==> src/rtl/flag_branch_unit_pkg.sv <==
// Shared constants for the EX-stage flag register and branch resolver:
// branch opcode, condition codes, flag bit positions and FSM state type.
package flag_branch_unit_pkg;

    localparam logic [3:0] OP_B = 4'hC;

    localparam logic [2:0] COND_NE = 3'b000;
    localparam logic [2:0] COND_EQ = 3'b001;
    localparam logic [2:0] COND_GT = 3'b010;
    localparam logic [2:0] COND_LT = 3'b011;
    localparam logic [2:0] COND_GE = 3'b100;
    localparam logic [2:0] COND_LE = 3'b101;
    localparam logic [2:0] COND_OV = 3'b110;
    localparam logic [2:0] COND_UN = 3'b111;

    localparam int unsigned FLAG_V = 2;
    localparam int unsigned FLAG_Z = 1;
    localparam int unsigned FLAG_N = 0;

    typedef enum logic {
        IDLE,
        REDIRECT
    } brState_t;

    function automatic logic isBranch(input logic [15:0] instr);
        return instr[15:12] == OP_B;
    endfunction

endpackage

==> src/rtl/flag_branch_unit_cond.sv <==
// Combinational branch condition evaluator: (cond, {V,Z,N}) -> taken.
module branch_cond_eval
    import flag_branch_unit_pkg::*;
(
    input  logic [2:0] cond,
    input  logic [2:0] flags,
    output logic       taken
);

    logic flagV;
    logic flagZ;
    logic flagN;

    assign flagV = flags[FLAG_V];
    assign flagZ = flags[FLAG_Z];
    assign flagN = flags[FLAG_N];

    always_comb begin
        taken = 1'b0;
        unique case (cond)
            COND_NE: taken = ~flagZ;
            COND_EQ: taken = flagZ;
            COND_GT: taken = ~flagZ & ~flagN;
            COND_LT: taken = flagN;
            COND_GE: taken = flagZ | ~flagN;
            COND_LE: taken = flagZ | flagN;
            COND_OV: taken = flagV;
            COND_UN: taken = 1'b1;
            default: taken = 1'b0;
        endcase
    end

endmodule

==> src/rtl/flag_branch_unit.sv <==
// EX-stage flag register, branch resolution and one-cycle redirect/flush FSM.
// Optional BRANCH_STATS_EN adds saturating branch/taken counters.
module flag_branch_unit
    import flag_branch_unit_pkg::*;
#(
    parameter int unsigned PC_W  = 16,
    parameter int unsigned OFF_W = 9
) (
    input  logic            clk,
    input  logic            rst,
    input  logic            ex_valid,
    input  logic            stall,
    input  logic [15:0]     instr,
    input  logic [PC_W-1:0] pc_plus1,
    input  logic            alu_V,
    input  logic            alu_Z,
    input  logic            alu_N,
    output logic [2:0]      flags,
    output logic            redirect,
    output logic [PC_W-1:0] redirect_pc,
    output logic            flush_if,
    output logic            flush_id,
    output logic            ex_kill
`ifdef BRANCH_STATS_EN
    ,
    output logic [15:0]     br_count,
    output logic [15:0]     br_taken
`endif
);

    brState_t        state;
    logic            live;
    logic            liveBranch;
    logic            condTaken;
    logic [PC_W-1:0] offsetExt;
    logic [PC_W-1:0] target;

    // ex_kill is high throughout REDIRECT, so wrong-path EX work is never live.
    assign live       = ex_valid & ~stall & ~ex_kill;
    assign liveBranch = live & isBranch(instr);

    branch_cond_eval uCondEval (
        .cond  (instr[11:9]),
        .flags (flags),
        .taken (condTaken)
    );

    assign offsetExt = {{(PC_W-OFF_W){instr[OFF_W-1]}}, instr[OFF_W-1:0]};
    assign target    = pc_plus1 + offsetExt;

    always_ff @(posedge clk or posedge rst) begin
        if (rst) begin
            flags <= 3'b000;
        end else if (live) begin
            flags <= {alu_V, alu_Z, alu_N};
        end
    end

    always_ff @(posedge clk or posedge rst) begin
        if (rst) begin
            state       <= IDLE;
            redirect    <= 1'b0;
            redirect_pc <= '0;
            flush_if    <= 1'b0;
            flush_id    <= 1'b0;
            ex_kill     <= 1'b0;
        end else begin
            unique case (state)
                IDLE: begin
                    if (liveBranch && condTaken) begin
                        state       <= REDIRECT;
                        redirect    <= 1'b1;
                        redirect_pc <= target;
                        flush_if    <= 1'b1;
                        flush_id    <= 1'b1;
                        ex_kill     <= 1'b1;
                    end
                end
                REDIRECT: begin
                    if (!stall) begin
                        state       <= IDLE;
                        redirect    <= 1'b0;
                        redirect_pc <= '0;
                        flush_if    <= 1'b0;
                        flush_id    <= 1'b0;
                        ex_kill     <= 1'b0;
                    end
                end
                default: state <= IDLE;
            endcase
        end
    end

`ifdef BRANCH_STATS_EN
    always_ff @(posedge clk or posedge rst) begin
        if (rst) begin
            br_count <= 16'h0000;
            br_taken <= 16'h0000;
        end else if (liveBranch) begin
            if (br_count != 16'hFFFF) br_count <= br_count + 16'h0001;
            if (condTaken && br_taken != 16'hFFFF) br_taken <= br_taken + 16'h0001;
        end
    end
`endif

endmodule

==> config.mk <==
export PLATFORM = asap7
export DESIGN_NAME = flag_branch_unit
export DESIGN_NICKNAME = d
export VERILOG_FILES = /design/src/rtl/flag_branch_unit_pkg.sv /design/src/rtl/flag_branch_unit_cond.sv /design/src/rtl/flag_branch_unit.sv
export SDC_FILE = /design/constraint.sdc
export NUM_CORES = 1
export LEC_CHECK = 0
export BUFFER_PORTS_ARGS = -buffer_cell BUFx2_ASAP7_75t_R
export CAP_MARGIN = 25
export CORE_ASPECT_RATIO = 1.2
export CORE_MARGIN = 1.2
export CORE_UTILIZATION = 54
export CORNER = TC
export DETAILED_ROUTE_END_ITERATION = 8
export GPL_ROUTABILITY_DRIVEN = 0
export GPL_TIMING_DRIVEN = 0
export PLACE_DENSITY_LB_ADDON = 0.08
export SKIP_LAST_GASP = 1
export SYNTH_ARGS = -nofsm -noshare
export SYNTH_HDL_FRONTEND = slang
export SYNTH_SLANG_ARGS = --single-unit
==> constraint.sdc <==
# times in ps, capacitances in fF
create_clock -name clk -period 366 [get_ports clk]
set_input_delay 73.2 -clock clk [delete_from_list [all_inputs] [get_ports clk]]
set_output_delay 73.2 -clock clk [all_outputs]
set_load 2 [all_outputs]
==> results.md, run 1 <==
- The run finished with clean final reports.
- From synthesis to final layout, the design area changed by 26.1%.
- After detailed routing, the average wire length per cell comes to 1.47 microns.
- The worst IR drop on VDD is 1700 uV.
- The distinct cell type count of the synthesized netlist is 37.
- The clock latency on the worst-skew pair is approximately 47 ps.
- The final period demand of the worst path is 339 ps.
- On the worst path, the slowest cell contributes a delay of between 60 and 70 ps.
- The post-DP HPWL is roughly 450 microns.
- The register bit count reported by yosys is 21.
- The maximum level of the CTS H-tree is 1.
- The data required time at the worst endpoint is just under 400 ps.
- In this run the critical register-to-register path is launched from ex_kill$_DFFE_PP0P_.
- The cell type contributing the most total cell area after synthesis is DFFASRHQNx1.
- Counting the buffers created by CTS gives 3.
- The post-CTS setup repair buffer count is 0.
- For the worst flop-to-flop path, the logic depth is 9.
- Port buffering added 60 buffers.
- The cell count after synthesis came out at between 200 and 250.
- From bottom edge to top edge, the die measures roughly 10 microns.
- The count of hold-fix buffers inserted at cts is 0.
- The largest net degree at the start of global routing is 22.
- The most common cell in the synthesized netlist is INVx1.
- Setup violations remaining at the end of the flow were counted as 0.
- The detail route stage leaves a number of antenna-violating nets equal to 0.
- The signal on the critical path passes through INVx3 > OR3x1 > BUFx3 > OR5x1 > OR4x1 > BUFx6f > INVx2 > BUFx3 > AO22x2.
- Setup repair after global routing left no endpoint under its margin.
- The die span in x is roughly 9 microns.
- The number of global-route vias before repair is ~2000.
- The ratio of total power to cell area is approximately 7000 nW/um^2.
- By count the netlist is led by INVx1, DFFASRHQNx1, XNOR2x2.
- The cell total after placement is 347.
- The final routed DRC violation total is 0.
- The destination of the worst register-to-register timing path is redirect_pc[2]$_DFFE_PP0P_.
- By area the synthesized netlist is led by DFFASRHQNx1, XNOR2x2, XOR2x2, INVx1, AO22x2.
- The diode insertion count for antenna repair is 0.
- In this run the cell area of the synthesized design comes to around 28 sq um.
- The worst-case clock buffer depth is 2.
- The startpoint identified for the worst hold timing path is alu_Z.
- The count of synthesis-stage warnings from yosys is 1.
- The number of core rows is 28.
- The worst reg-to-reg setup slack is 27 ps.
- The cell count of the worst hold path is 2.
- The critical path depth is 9.
- The worst setup path category is flop to flop.
- The post-route clock skew is around 4.8 ps.
- The first global-routing pass estimated a little under 900 microns of wire.
- STA classifies the critical path endpoint as a flop.
- The switching power as a share of total power is a little over a third.
- The path with the worst hold slack has its endpoint at flags[1]$_DFFE_PP0P_.
- The worst slack on hold paths is about 43 ps.
- The final route contains 2129 vias.
- The finished layout holds ~350 standard cells, fillers aside.
- The analysis attributes to net switching a power of 86.2 uW.
- By instance count, the cell type seen most on the critical path is BUFx3.
- After synthesis, the share of flip-flops with an asynchronous set or reset is between 90% and 100%.
- The average instance in the mapped netlist occupies between 0.1 and 0.15 sq um.
- The die covers just over 90 sq um.
- The slowest stage of the critical path is the DFFASRHQNx1 cell.
- STA classifies the critical path startpoint as a flop.
- The cell chosen for the clock root is BUFx2.
- For this block, the routed nets add up to ~520 microns of wire.
- CTS saw 21 sinks.
- The effective utilization at floorplan is a little under three fifths.
- Gates resized during post-CTS repair numbered 0.
- The number of placed I/O pins is a little over 60.
- The number of violations of the max-capacitance limit is 0.
- For the pin with the worst max-slew slack, the measured transition is between 150 and 200 ps.
- After clock tree synthesis, the clock-pin slew on the worst setup and hold paths is between 30 and 40 ps.
- The min-delay analysis places its worst path in the category input pin to flop.
- The DRC marker count from the first detailed-route iteration is 19.
- The maximum frequency from static timing analysis is roughly 2.9 GHz.
- The sequential fraction of the synthesis area is between 20% and 30%.
- The cell family contributing the most delay on the critical path is simple AND/OR/NAND/NOR gates.
- The part of the power in the clock network is 16.0%.
- The count of endpoints failing hold in the final timing report is 0.
- For this run, the post-layout net count is ~340.
- For this run, the leading register cell type out of synthesis is DFFASRHQNx1.
- The number of buffers and inverters on the critical path is 5.
- The period utilization is 92.7%.
- Along the worst path, the maximum fanout reaches 10.
- Sequential cells account for 32.9% of the total power.
- The leftover overflow at the end of global routing is 0.
- The detailed-router iteration count before antenna repair is 3.
- In the final layout, the share of cells above drive strength 1 is a little over half.
- The fraction of power consumed by combinational cells is 51.1%.
- The internal portion of the total power is approximately 160 uW.
- Global routing consumed, over all layers together, under 10% of the routing resources.
- The max-slew headroom at the worst pin is a little under half.
- The top cell type by area accounts for around 28% of the synthesized area.
- In the routed layout, each cell is associated on average with a via count of between 6 and 7.
- The final number of max-transition violations came to 0.
- The data arrival time at the worst-slack endpoint is ~370 ps.
- The TritonCTS clock tree is done.
- Setup total negative slack on the finished layout was measured at 0 ps.
- In this run the static leakage power is roughly 25 nW.
- The total area inside the core boundary comes to slightly below 50 sq um.
through the flow:
| stage | instance area [sq um] | worst slack (ps) | utilization, % | power (mW) |
|---|---|---|---|---|
| after floorplan | 28.8 | 43.4 | - | 0.173 |
| after global placement | 34.8 | 13.3 | 71.1 | 0.209 |
| after detailed placement | 34.8 | 13.1 | 71.1 | 0.211 |
| after CTS | 35.3 | 27.3 | 72.0 | 0.249 |
| after global routing | 35.3 | 14.0 | 72.0 | 0.258 |
| final | 35.3 | 26.7 | 72.0 | 0.247 |
final cells by class:
cell class	count	area, sq um
multi-input cells	141	17.4
fillers	299	13.7
flip-flops and latches	21	7.96
repair buffers	60	4.37
inverters	38	1.71
well taps	56	1.63
tie cells	21	0.919
plain buffers	10	0.904
clock buffers	4	0.423
worst reg2reg max path: stages (launching register included):
cell and delay, ps:
DFFASRHQNx1 68, INVx3 14, OR3x1 29, BUFx3 25, OR5x1 48, OR4x1 40, BUFx6f 26, INVx2 18
BUFx3 30, AO22x2 27
kinds of logic after synthesis:
group           Yosys count  share of synthesized area (%)
other cells               1                          0.156
xor+xnor                 27                           15.5
fa+ha+maj                 5                           2.61
simple gates             47                           15.8
flops                    21                           28.5
compound gates           62                           28.2
buf+inv                  48                           9.33
state kept, by name, indices dropped and copies added, names as in the netlist:
name and count:
ex_kill 1, state 1, flags 3, redirect_pc 16
layout by cell type, fill, tap and decap left out, types with 2 or more instances in the layout:
cell type / count
OA211x2: 4
AO22x2: 10
AND3x1: 6
BUFx3: 2
INVx1: 36
AND4x1: 4
OR4x1: 3
DFFASRHQNx1: 21
AO31x2: 3
AO22x1: 3
NAND2x1: 4
MAJx2: 4
AOI21x1: 3
OR5x1: 2
OA31x2: 2
BUFx2: 69
OR2x2: 6
TIEHIx1: 21
OA21x2: 9
OR3x1: 6
XOR2x2: 11
OAI21x1: 3
AOI211x1: 2
OAI22x1: 5
XNOR2x2: 16
AO221x1: 2
BUFx6f: 2
AND2x2: 11
NOR2x1: 2
AO21x1: 15
power by group through the flow:
| stage | Clock, mW | Sequential, mW | Combinational [mW] |
|---|---|---|---|
| 5_1_grt | 0.0422 | 0.0821 | 0.133 |
| 4_1_cts | 0.0401 | 0.0813 | 0.128 |
| 3_3_place_gp | 0 | 0.0829 | 0.126 |
| 3_5_place_dp | 0 | 0.0832 | 0.127 |
| 2_1_floorplan | 0 | 0.0821 | 0.0905 |
| 6_report | 0.0395 | 0.0813 | 0.126 |
metal layers:
layer	wire, microns	part of all wire (%)	global-route usage [%]	vias up
M7	0	0	0	-
M4	48	9.3	1.77	30
M5	26	5.0	2.95	0
M1	-	-	-	864
M3	261	50	14.6	109
M6	0	0	0	0
M2	180	35	14.9	1126
how the worst max path moves through the flow:
stage                     slack, ps                 from                         end
after global placement           13             ex_valid  redirect_pc[0]$_DFFE_PP0P_
final                            27  ex_kill$_DFFE_PP0P_  redirect_pc[2]$_DFFE_PP0P_
after global routing             14  ex_kill$_DFFE_PP0P_  redirect_pc[2]$_DFFE_PP0P_
after detailed placement         13             ex_valid  redirect_pc[6]$_DFFE_PP0P_
after floorplan                  43             ex_valid  redirect_pc[0]$_DFFE_PP0P_
after CTS                        27  ex_kill$_DFFE_PP0P_  redirect_pc[7]$_DFFE_PP0P_
(Power assumes the default switching activity.)
==> run 2, diff against run 1 <==
--- a/config.mk
+++ b/config.mk
@@ -6,7 +6,7 @@
 export NUM_CORES = 1
 export LEC_CHECK = 0
 export BUFFER_PORTS_ARGS = -buffer_cell BUFx2_ASAP7_75t_R
-export CAP_MARGIN = 25
+export CAP_MARGIN = 20
 export CORE_ASPECT_RATIO = 1.2
 export CORE_MARGIN = 1.2
 export CORE_UTILIZATION = 54
@@ -18,4 +18,6 @@
 export SKIP_LAST_GASP = 1
 export SYNTH_ARGS = -nofsm -noshare
 export SYNTH_HDL_FRONTEND = slang
+export SYNTH_HIERARCHICAL = 1
+export SYNTH_MINIMUM_KEEP_SIZE = 0
 export SYNTH_SLANG_ARGS = --single-unit
==> run 2 against run 1 <==
Wire length rose by 19%. Critical endpoint is now redirect_pc[12]$_DFFE_PP0P_. Total power is 1.7% higher. Synthesized area grew 8.1%. Largest cell class unchanged. Utilization down 0.77 points. Largest power group unchanged. Via count up 17%. Cell count rose by 8.0%. Die area increased by 6.1%. Combinational power rose by 7%.
==> results.md, run 2 <==
- VDD sags by at most about 1900 uV.
- The clock transition at the registers of the reported paths is 38 ps.
- The post-placement worst setup slack is -33.1 ps.
- The clock reaches the later pin of the worst-skew pair after 48 ps.
- Leaving out fill and tap cells, the most frequent cell in the layout is BUFx2.
- The die span in x is approximately 9.2 microns.
- The post-route clock skew is a little under 5 ps.
- Input and output buffers added on the ports amount to 57.
- After routing the design area is ~38 sq um.
- Yosys instantiated no cell more often than INVx1.
- The number of global-route vias before repair came to about 2300.
- Once routing completed, OpenROAD measured the worst setup slack at 12.4 ps.
- The die height is between 10 and 15 microns.
- The number of filler cells placed in the layout is about 320.
- The number of antenna diodes in the final layout is 0.
- The wire-length estimate of the detail-placed layout is a little over 500 microns.
- The number of different library cells used by synthesis comes to 37.
- Cells fill a little under three quarters of the core in the end.
- In this run the static leakage power is ~28 nW.
- The maximum frequency from static timing analysis is approximately 2.8 GHz.
- For this run, the leading register cell type out of synthesis is DFFASRHQNx1.
- The transition time at the pin with the least slew margin is around 180 ps.
- The count of hold-fix buffers inserted at cts is 0.
- The number of flip-flops under the largest register name is 16.
- The max-slew headroom at the worst pin is approximately 44%.
- After detailed routing, the number of remaining DRC violations is 0.
- The run finished with clean final reports.
- In this run the biggest area consumer among cell types represents about a quarter of the synthesized area.
- The worst setup path category is flop to flop.
- Averaged over all synthesized cells, the footprint is 0.127 sq um.
- The wire length of the first global-routing pass is 998 microns.
- The vias per cell is 6.55.
- The maximum level of the CTS H-tree is 1.
- The number of nets at the end of the flow is roughly 360.
- The period utilization is 96.6%.
- Excluding fillers, the count of instances in the completed layout stands at between 300 and 400.
- The count of clock tree sinks is 21.
- The effective utilization at floorplan is a little under three fifths.
- In the final layout, the multi-input gates occupy 19.4 sq um.
- The cell area after synthesis is between 30 and 40 sq um.
- From synthesis to final layout, the design area changed by 24.5%.
- For this design the top-level I/O count stands at 62.
- The core area is 52.9 sq um.
- The die area is between 90 and 100 sq um.
- Detailed routing inserted a total of around 2500 vias.
- The routed design has between 600 and 700 microns of wire.
- The data arrival time at the worst-slack endpoint is 382 ps.
- The cell area after placement is about 37 sq um.
- Setup repair after global routing left no endpoint under its margin.
- Summing the sequential cell areas from Yosys gives between 20% and 30% of the chip area.
- The data required time at the worst endpoint is 394 ps.
- The largest registers in the layout are redirect_pc (16), flags (3).
- The global router's overall resource usage is 7.63%.
- redirect_pc holds more flip-flops than any other register.
- The number of violations of the max-capacitance limit is 0.
- The count of synthesis-stage warnings from yosys is 33.
- Cells with a size suffix above 1 make up approximately half of the layout.
- By area the synthesized netlist is led by DFFASRHQNx1, XOR2x2, AO32x1, AND2x2, INVx1.
- The worst setup path is launched from a flop.
- The leftover overflow at the end of global routing is 0.
- The number of cells on the worst reg-to-reg path is 10.
- The clock passes through at most 2 buffers.
- In the final layout, flip-flops and latches occupy 7.96 sq um.
- In this run the power density over the cells is 6680 nW/um^2.
- Of all cell types, the one taking the most synthesized area is DFFASRHQNx1.
- The commonest cells after synthesis are INVx1, DFFASRHQNx1, AND2x2.
- The detailed-router iteration count before antenna repair is 2.
- The floorplan has 29 rows.
- The register bit count reported by yosys is 21.
- The count of endpoints failing hold in the final timing report was 0.
- The share of flip-flops with an asynchronous set or reset after synthesis is 100%.
- The cell count of the worst hold path is 3.
- The remaining antenna violation count is 0.
- Along the worst path, the maximum fanout reaches 7.
- STA classifies the critical path endpoint as a flop.
- The sum of internal, switching and leakage power is about 250 uW.
- Dividing the detail-routed wire length by the instance count gives about 1.6 microns.
- The final number of max-transition violations came to 0.
- In this run the clock root is driven by a BUFx2.
- The TritonCTS clock tree is done.
- Buffers inserted during clock tree synthesis total 3.
- In this run, placement finished with an instance count of between 300 and 400.
- The DRC marker count from the first detailed-route iteration is ~60.
- The instance count of the mapped netlist is 239.
- In the layout the commonest cells are BUFx2, INVx1, DFFASRHQNx1, TIEHIx1, AND2x2.
- The type of the worst min-delay path is input pin to flop.
- The largest net degree at the start of global routing is 22.
- Counting I/O delays and the setup requirement, the final critical path takes about 350 ps.
- Setup violations remaining at the end of the flow were counted as 0.
-- run 2: changes by cell type in the layout (fill, tap and decap cells not counted), moves of 5 or more --
cell	before	now
AND2x2	11	17
AO21x1	15	10
NOR2x1	2	7
AO32x1	1	15
XNOR2x2	16	7
AO22x2	10	0
OAI22x1	5	0
-- run 2: timing repair --
action / in CTS / in global routing
setup endpoints to repair: 10 / 1
resized for setup: 1 / 3
setup buffers: 1 / 0
-- run 2: worst paths after layout --
check	from	endpoint	slack [ps]
worst max-delay path	flags[1]$_DFFE_PP0P_	redirect_pc[12]$_DFFE_PP0P_	12
worst min-delay path	stall	state$_DFF_PP0_	44
worst max register to register	flags[1]$_DFFE_PP0P_	redirect_pc[12]$_DFFE_PP0P_	12
worst min register to register	state$_DFF_PP0_	state$_DFF_PP0_	60
max in group asynchronous	rst	redirect_pc[9]$_DFFE_PP0P_	269
min in group asynchronous	rst	redirect_pc[2]$_DFFE_PP0P_	63
-- run 2: per-layer routing --
metal,up-vias,GRT usage [%],routed length [microns]
M1,982,-,-
M2,1322,17.1,236
M3,147,15.3,296
M4,31,1.47,50
M5,0,3.18,33
M6,0,0,0
M7,-,0,0
-- run 2: cell families (layout without fill, tap and decap cells) --
logic type,Yosys count,in the layout,synth area share (%)
AOI/OAI and AO/OA,62,62,25.6
xor gates and xnor gates,23,23,12.3
adders and majority gates,6,6,2.84
buffers and inverters,53,115,9.84
DFF,21,21,26.3
other,1,21,0.145
and+or+nand+nor,73,73,23.0
-- run 2: final cells by class --
type                    instances  share of cell area, %
multi-input cells             164                   51.5
well taps                      58                   4.49
inverters                      38                   4.53
repair buffers                 58                   11.3
flip-flops and latches         21                   21.1
clock buffers                   4                   1.12
tie cells                      21                   2.44
plain buffers                  15                   3.52
-- run 2: through the flow --
| step | hold slack, ps | TNS [ps] |
|---|---|---|
| 2_1_floorplan | 58.6 | 0 |
| 5_1_grt | 41.7 | 0 |
| 3_3_place_gp | 61.9 | -238 |
| 6_report | 44.4 | 0 |
| 3_5_place_dp | 61.9 | -252 |
| 4_1_cts | 43.3 | 0 |
-- run 2: worst max-delay path, stage by stage, from the launching register on --
cell and delay (ps):
DFFASRHQNx1 62, INVx1 28, OR4x1 25, AND4x1 27
OA21x2 21, AND2x2 20, AND5x2 47, NAND2x2 13
BUFx3 28, OR5x1 44, NAND3x1 15
-- run 2: where the power goes --
part | switching [mW] | total (mW) | internal, mW
Combinational | 0.0663 | 0.135 | 0.0682
Clock | 0.0211 | 0.0410 | 0.0199
Sequential | 0.00462 | 0.0760 | 0.0713
Total | 0.0920 | 0.251 | 0.159
==> run 3, diff against run 2 <==
--- a/config.mk
+++ b/config.mk
@@ -15,6 +15,7 @@
 export GPL_ROUTABILITY_DRIVEN = 0
 export GPL_TIMING_DRIVEN = 0
 export PLACE_DENSITY_LB_ADDON = 0.08
+export SETUP_SLACK_MARGIN = 30.0
 export SKIP_LAST_GASP = 1
 export SYNTH_ARGS = -nofsm -noshare
 export SYNTH_HDL_FRONTEND = slang
==> constraint.sdc (replaced) <==
# times in ps, capacitances in fF
create_clock -name clk -period 390 [get_ports clk]
set_input_delay 78 -clock clk [delete_from_list [all_inputs] [get_ports clk]]
set_output_delay 78 -clock clk [all_outputs]
set_load 2 [all_outputs]
==> run 3 against run 2 <==
First-iteration DRC count increased by 1.7%. Maximum frequency increased by 0.95%. Non-clock buffer count is 1 higher. Via count shrank 0.20%. Utilization rose by 0.19 points. Sequential power decreased by 5.8%. Worst hold slack improved by 6.2 ps. Critical path type unchanged. Critical endpoint unchanged. Largest power group unchanged. Highest routed layer unchanged.
==> results.md, run 3 (synthesis results as in run 2) <==
- The flow ran to the end, and the final reports show no timing, DRC or antenna violations.
- Walking the worst path, the cells encountered are INVx2 > INVx1 > OR3x1 > AND4x1 > OA21x2 > AND2x2 > AND5x2 > NAND2x2 > BUFx3 > OR5x1 > NAND3x1.
- The cell chosen for the clock root is BUFx2.
- Data on the critical path is required at its endpoint by around 420 ps.
- Fill cells in the final layout number between 300 and 400.
- The type of the worst min-delay path is input pin to flop.
- The number of buffers created by CTS is 3.
- The endpoint type of the worst setup path is a flop.
- The routed layout has about 2500 vias.
- The ratio of total power to cell area is around 6300 nW/um^2.
- The post-route cell area is 37.7 sq um.
- The initial utilization of the core area, before any placement, comes to 57.2%.
- After clock tree synthesis, the clock-pin slew on the worst setup and hold paths is between 30 and 40 ps.
- In the routed design, unresolved DRC markers number 0.
- The first detailed-routing pass took 3 iterations.
- The average wire per standard cell is ~1.7 microns.
- The final number of max-transition violations is 0.
- Among cell families on the critical path, the largest total delay comes from simple AND/OR/NAND/NOR gates.
- The core area is 52.9 sq um.
- The worst slack on hold paths is just over 50 ps.
- Dividing the final minimum period by the clock period gives between 80% and 90%.
- Setup violations remaining at the end of the flow were counted as 0.
- The number of core rows is 29.
- The final core utilization is a little under three quarters.
- The count of cells in the finished layout, fillers not included, comes to 380.
- The vias per cell is ~6.5.
- Adding up every negative setup slack in the final design gives 0 ps.
- Compared with the post-synthesis result, the final layout area differs by 24.8%.
- The worst setup margin is about 40 ps.
- The max-slew headroom at the worst pin is approximately 45%.
- The fraction of layout cells with a size suffix above 1 is 49.4%.
- The count of nets left with antenna violations once routing finished came out at 0.
- Along the worst hold path, the cell count comes to 3.
- The DRC marker count from the first detailed-route iteration is 60.
- The final period demand of the worst path is between 300 and 400 ps.
- For the pin with the worst max-slew slack, the measured transition is about 180 ps.
- The repair_antennas step left the layout with diodes totalling 0.
- The largest register by flop count is redirect_pc.
- The category of the worst setup path launch point is a flop.
- The post-DP HPWL is roughly 500 microns.
- Leaving out fill and tap cells, the most frequent cells in the layout are BUFx2, INVx1, DFFASRHQNx1, TIEHIx1, AND2x2.
- The number of violations of the max-capacitance limit is 0.
- For this design the static power due to leakage is about 28 nW.
- The post-placement worst setup slack is -15.0 ps.
- The highest-delay cell along the critical path is DFFASRHQNx1.
- The cell area after placement is ~37 sq um.
- The TritonCTS clock tree is done.
- Setup repair after global routing could not meet its margin everywhere.
- The worst-case clock buffer depth is 2.
- The number of cells on the worst reg-to-reg path is 11.
- Entering global routing, the biggest net connects 22 pins.
- After the last flow step, the layout net total stands at ~360.
- The maximum frequency from static timing analysis is ~2.9 GHz.
- The number of placed I/O pins is 62.
- The die covers roughly 98 sq um.
- The sum of internal, switching and leakage power is 237 uW.
- At the worst endpoint, the arrival time is roughly 380 ps.
- The register with the most flip-flops in the layout has 16 of them.
- For this block, the routed nets add up to 633 microns of wire.
- On the worst path, the slowest cell contributes a delay of approximately 65 ps.
- Leaving out fill and tap cells, the most frequent cell in the layout is BUFx2.
- For this run, the total global-route usage over all layers was measured as a little under 8%.
- The largest registers in the layout are redirect_pc (16), flags (3).
- In this run the worst path has a maximum fanout of 7.
- The die is 10.6 microns tall.
- The number of buffer and inverter stages on the critical path is 3.
- The worst IR drop on VDD is roughly 1700 uV.
- By startpoint and endpoint, the worst setup path is classified as flop to flop.
- In this run the number of cells on the critical path is 11.
- The post-route clock skew is between 4 and 5 ps.
- The count of clock tree sinks is 21.
- During placement, the flow inserted port buffers numbering between 50 and 60.
- The clock latency on the worst-skew pair is between 40 and 50 ps.
- The wire length of the first global-routing pass is a little over 1000 microns.
- For this run the aggregate overflow at the end of global routing stands at 0.
- The cell total after placement is 374.
- The count of endpoints failing hold in the final timing report is 0.
- The number of global-route vias before repair came to 2288.
- The maximum level of the CTS H-tree is 1.
- The die span in x is between 9 and 10 microns.
-- run 3: worst paths after layout --
path	start	to	slack (ps)
setup / recovery	flags[0]$_DFFE_PP0P_	redirect_pc[12]$_DFFE_PP0P_	40
hold / removal	stall	state$_DFF_PP0_	51
setup reg to reg	flags[0]$_DFFE_PP0P_	redirect_pc[12]$_DFFE_PP0P_	40
hold reg to reg	state$_DFF_PP0_	state$_DFF_PP0_	62
max in group asynchronous	rst	redirect_pc[11]$_DFFE_PP0P_	290
min in group asynchronous	rst	redirect_pc[1]$_DFFE_PP0P_	68
-- run 3: final cells by class --
type	count	area [sq um]	area share [%]
buffer	15	1.33	3.51
timing repair buffer	59	4.33	11.5
inverter	38	1.72	4.56
clock buffer	4	0.423	1.12
tie	21	0.919	2.43
tap	58	1.69	4.48
multi-input combinational	164	19.4	51.3
sequential	21	7.96	21.1
-- run 3: worst register-to-register path, stage delays in order, from the launching register on --
cell and delay, ps:
DFFASRHQNx1 65, INVx2 15, INVx1 15, OR3x1 17
AND4x1 29, OA21x2 21, AND2x2 20, AND5x2 47
NAND2x2 13, BUFx3 29, OR5x1 45, NAND3x1 15
-- run 3: power by group --
part / internal (mW) / switching [mW] / leakage, nW
Clock: 0.0187 / 0.0193 / 0.512
Sequential: 0.0670 / 0.00461 / 3.29
Combinational: 0.0649 / 0.0628 / 23.8
Total: 0.151 / 0.0867 / 27.6
-- run 3: per-layer routing --
metal / vias up / GRT usage (%) / wire length, microns
M7: - / 0 / 0
M6: 0 / 0 / 0
M5: 0 / 3.09 / 30
M4: 33 / 1.68 / 50
M3: 122 / 16.3 / 311
M2: 1339 / 17.4 / 240
M1: 983 / - / -
-- run 3: what timing repair did --
action,4_1_cts,5_1_grt
hold endpoints to repair,0,0
setup buffers,1,1
endpoints found under the setup margin,10,4
gates resized for setup,1,3
hold buffers,0,0
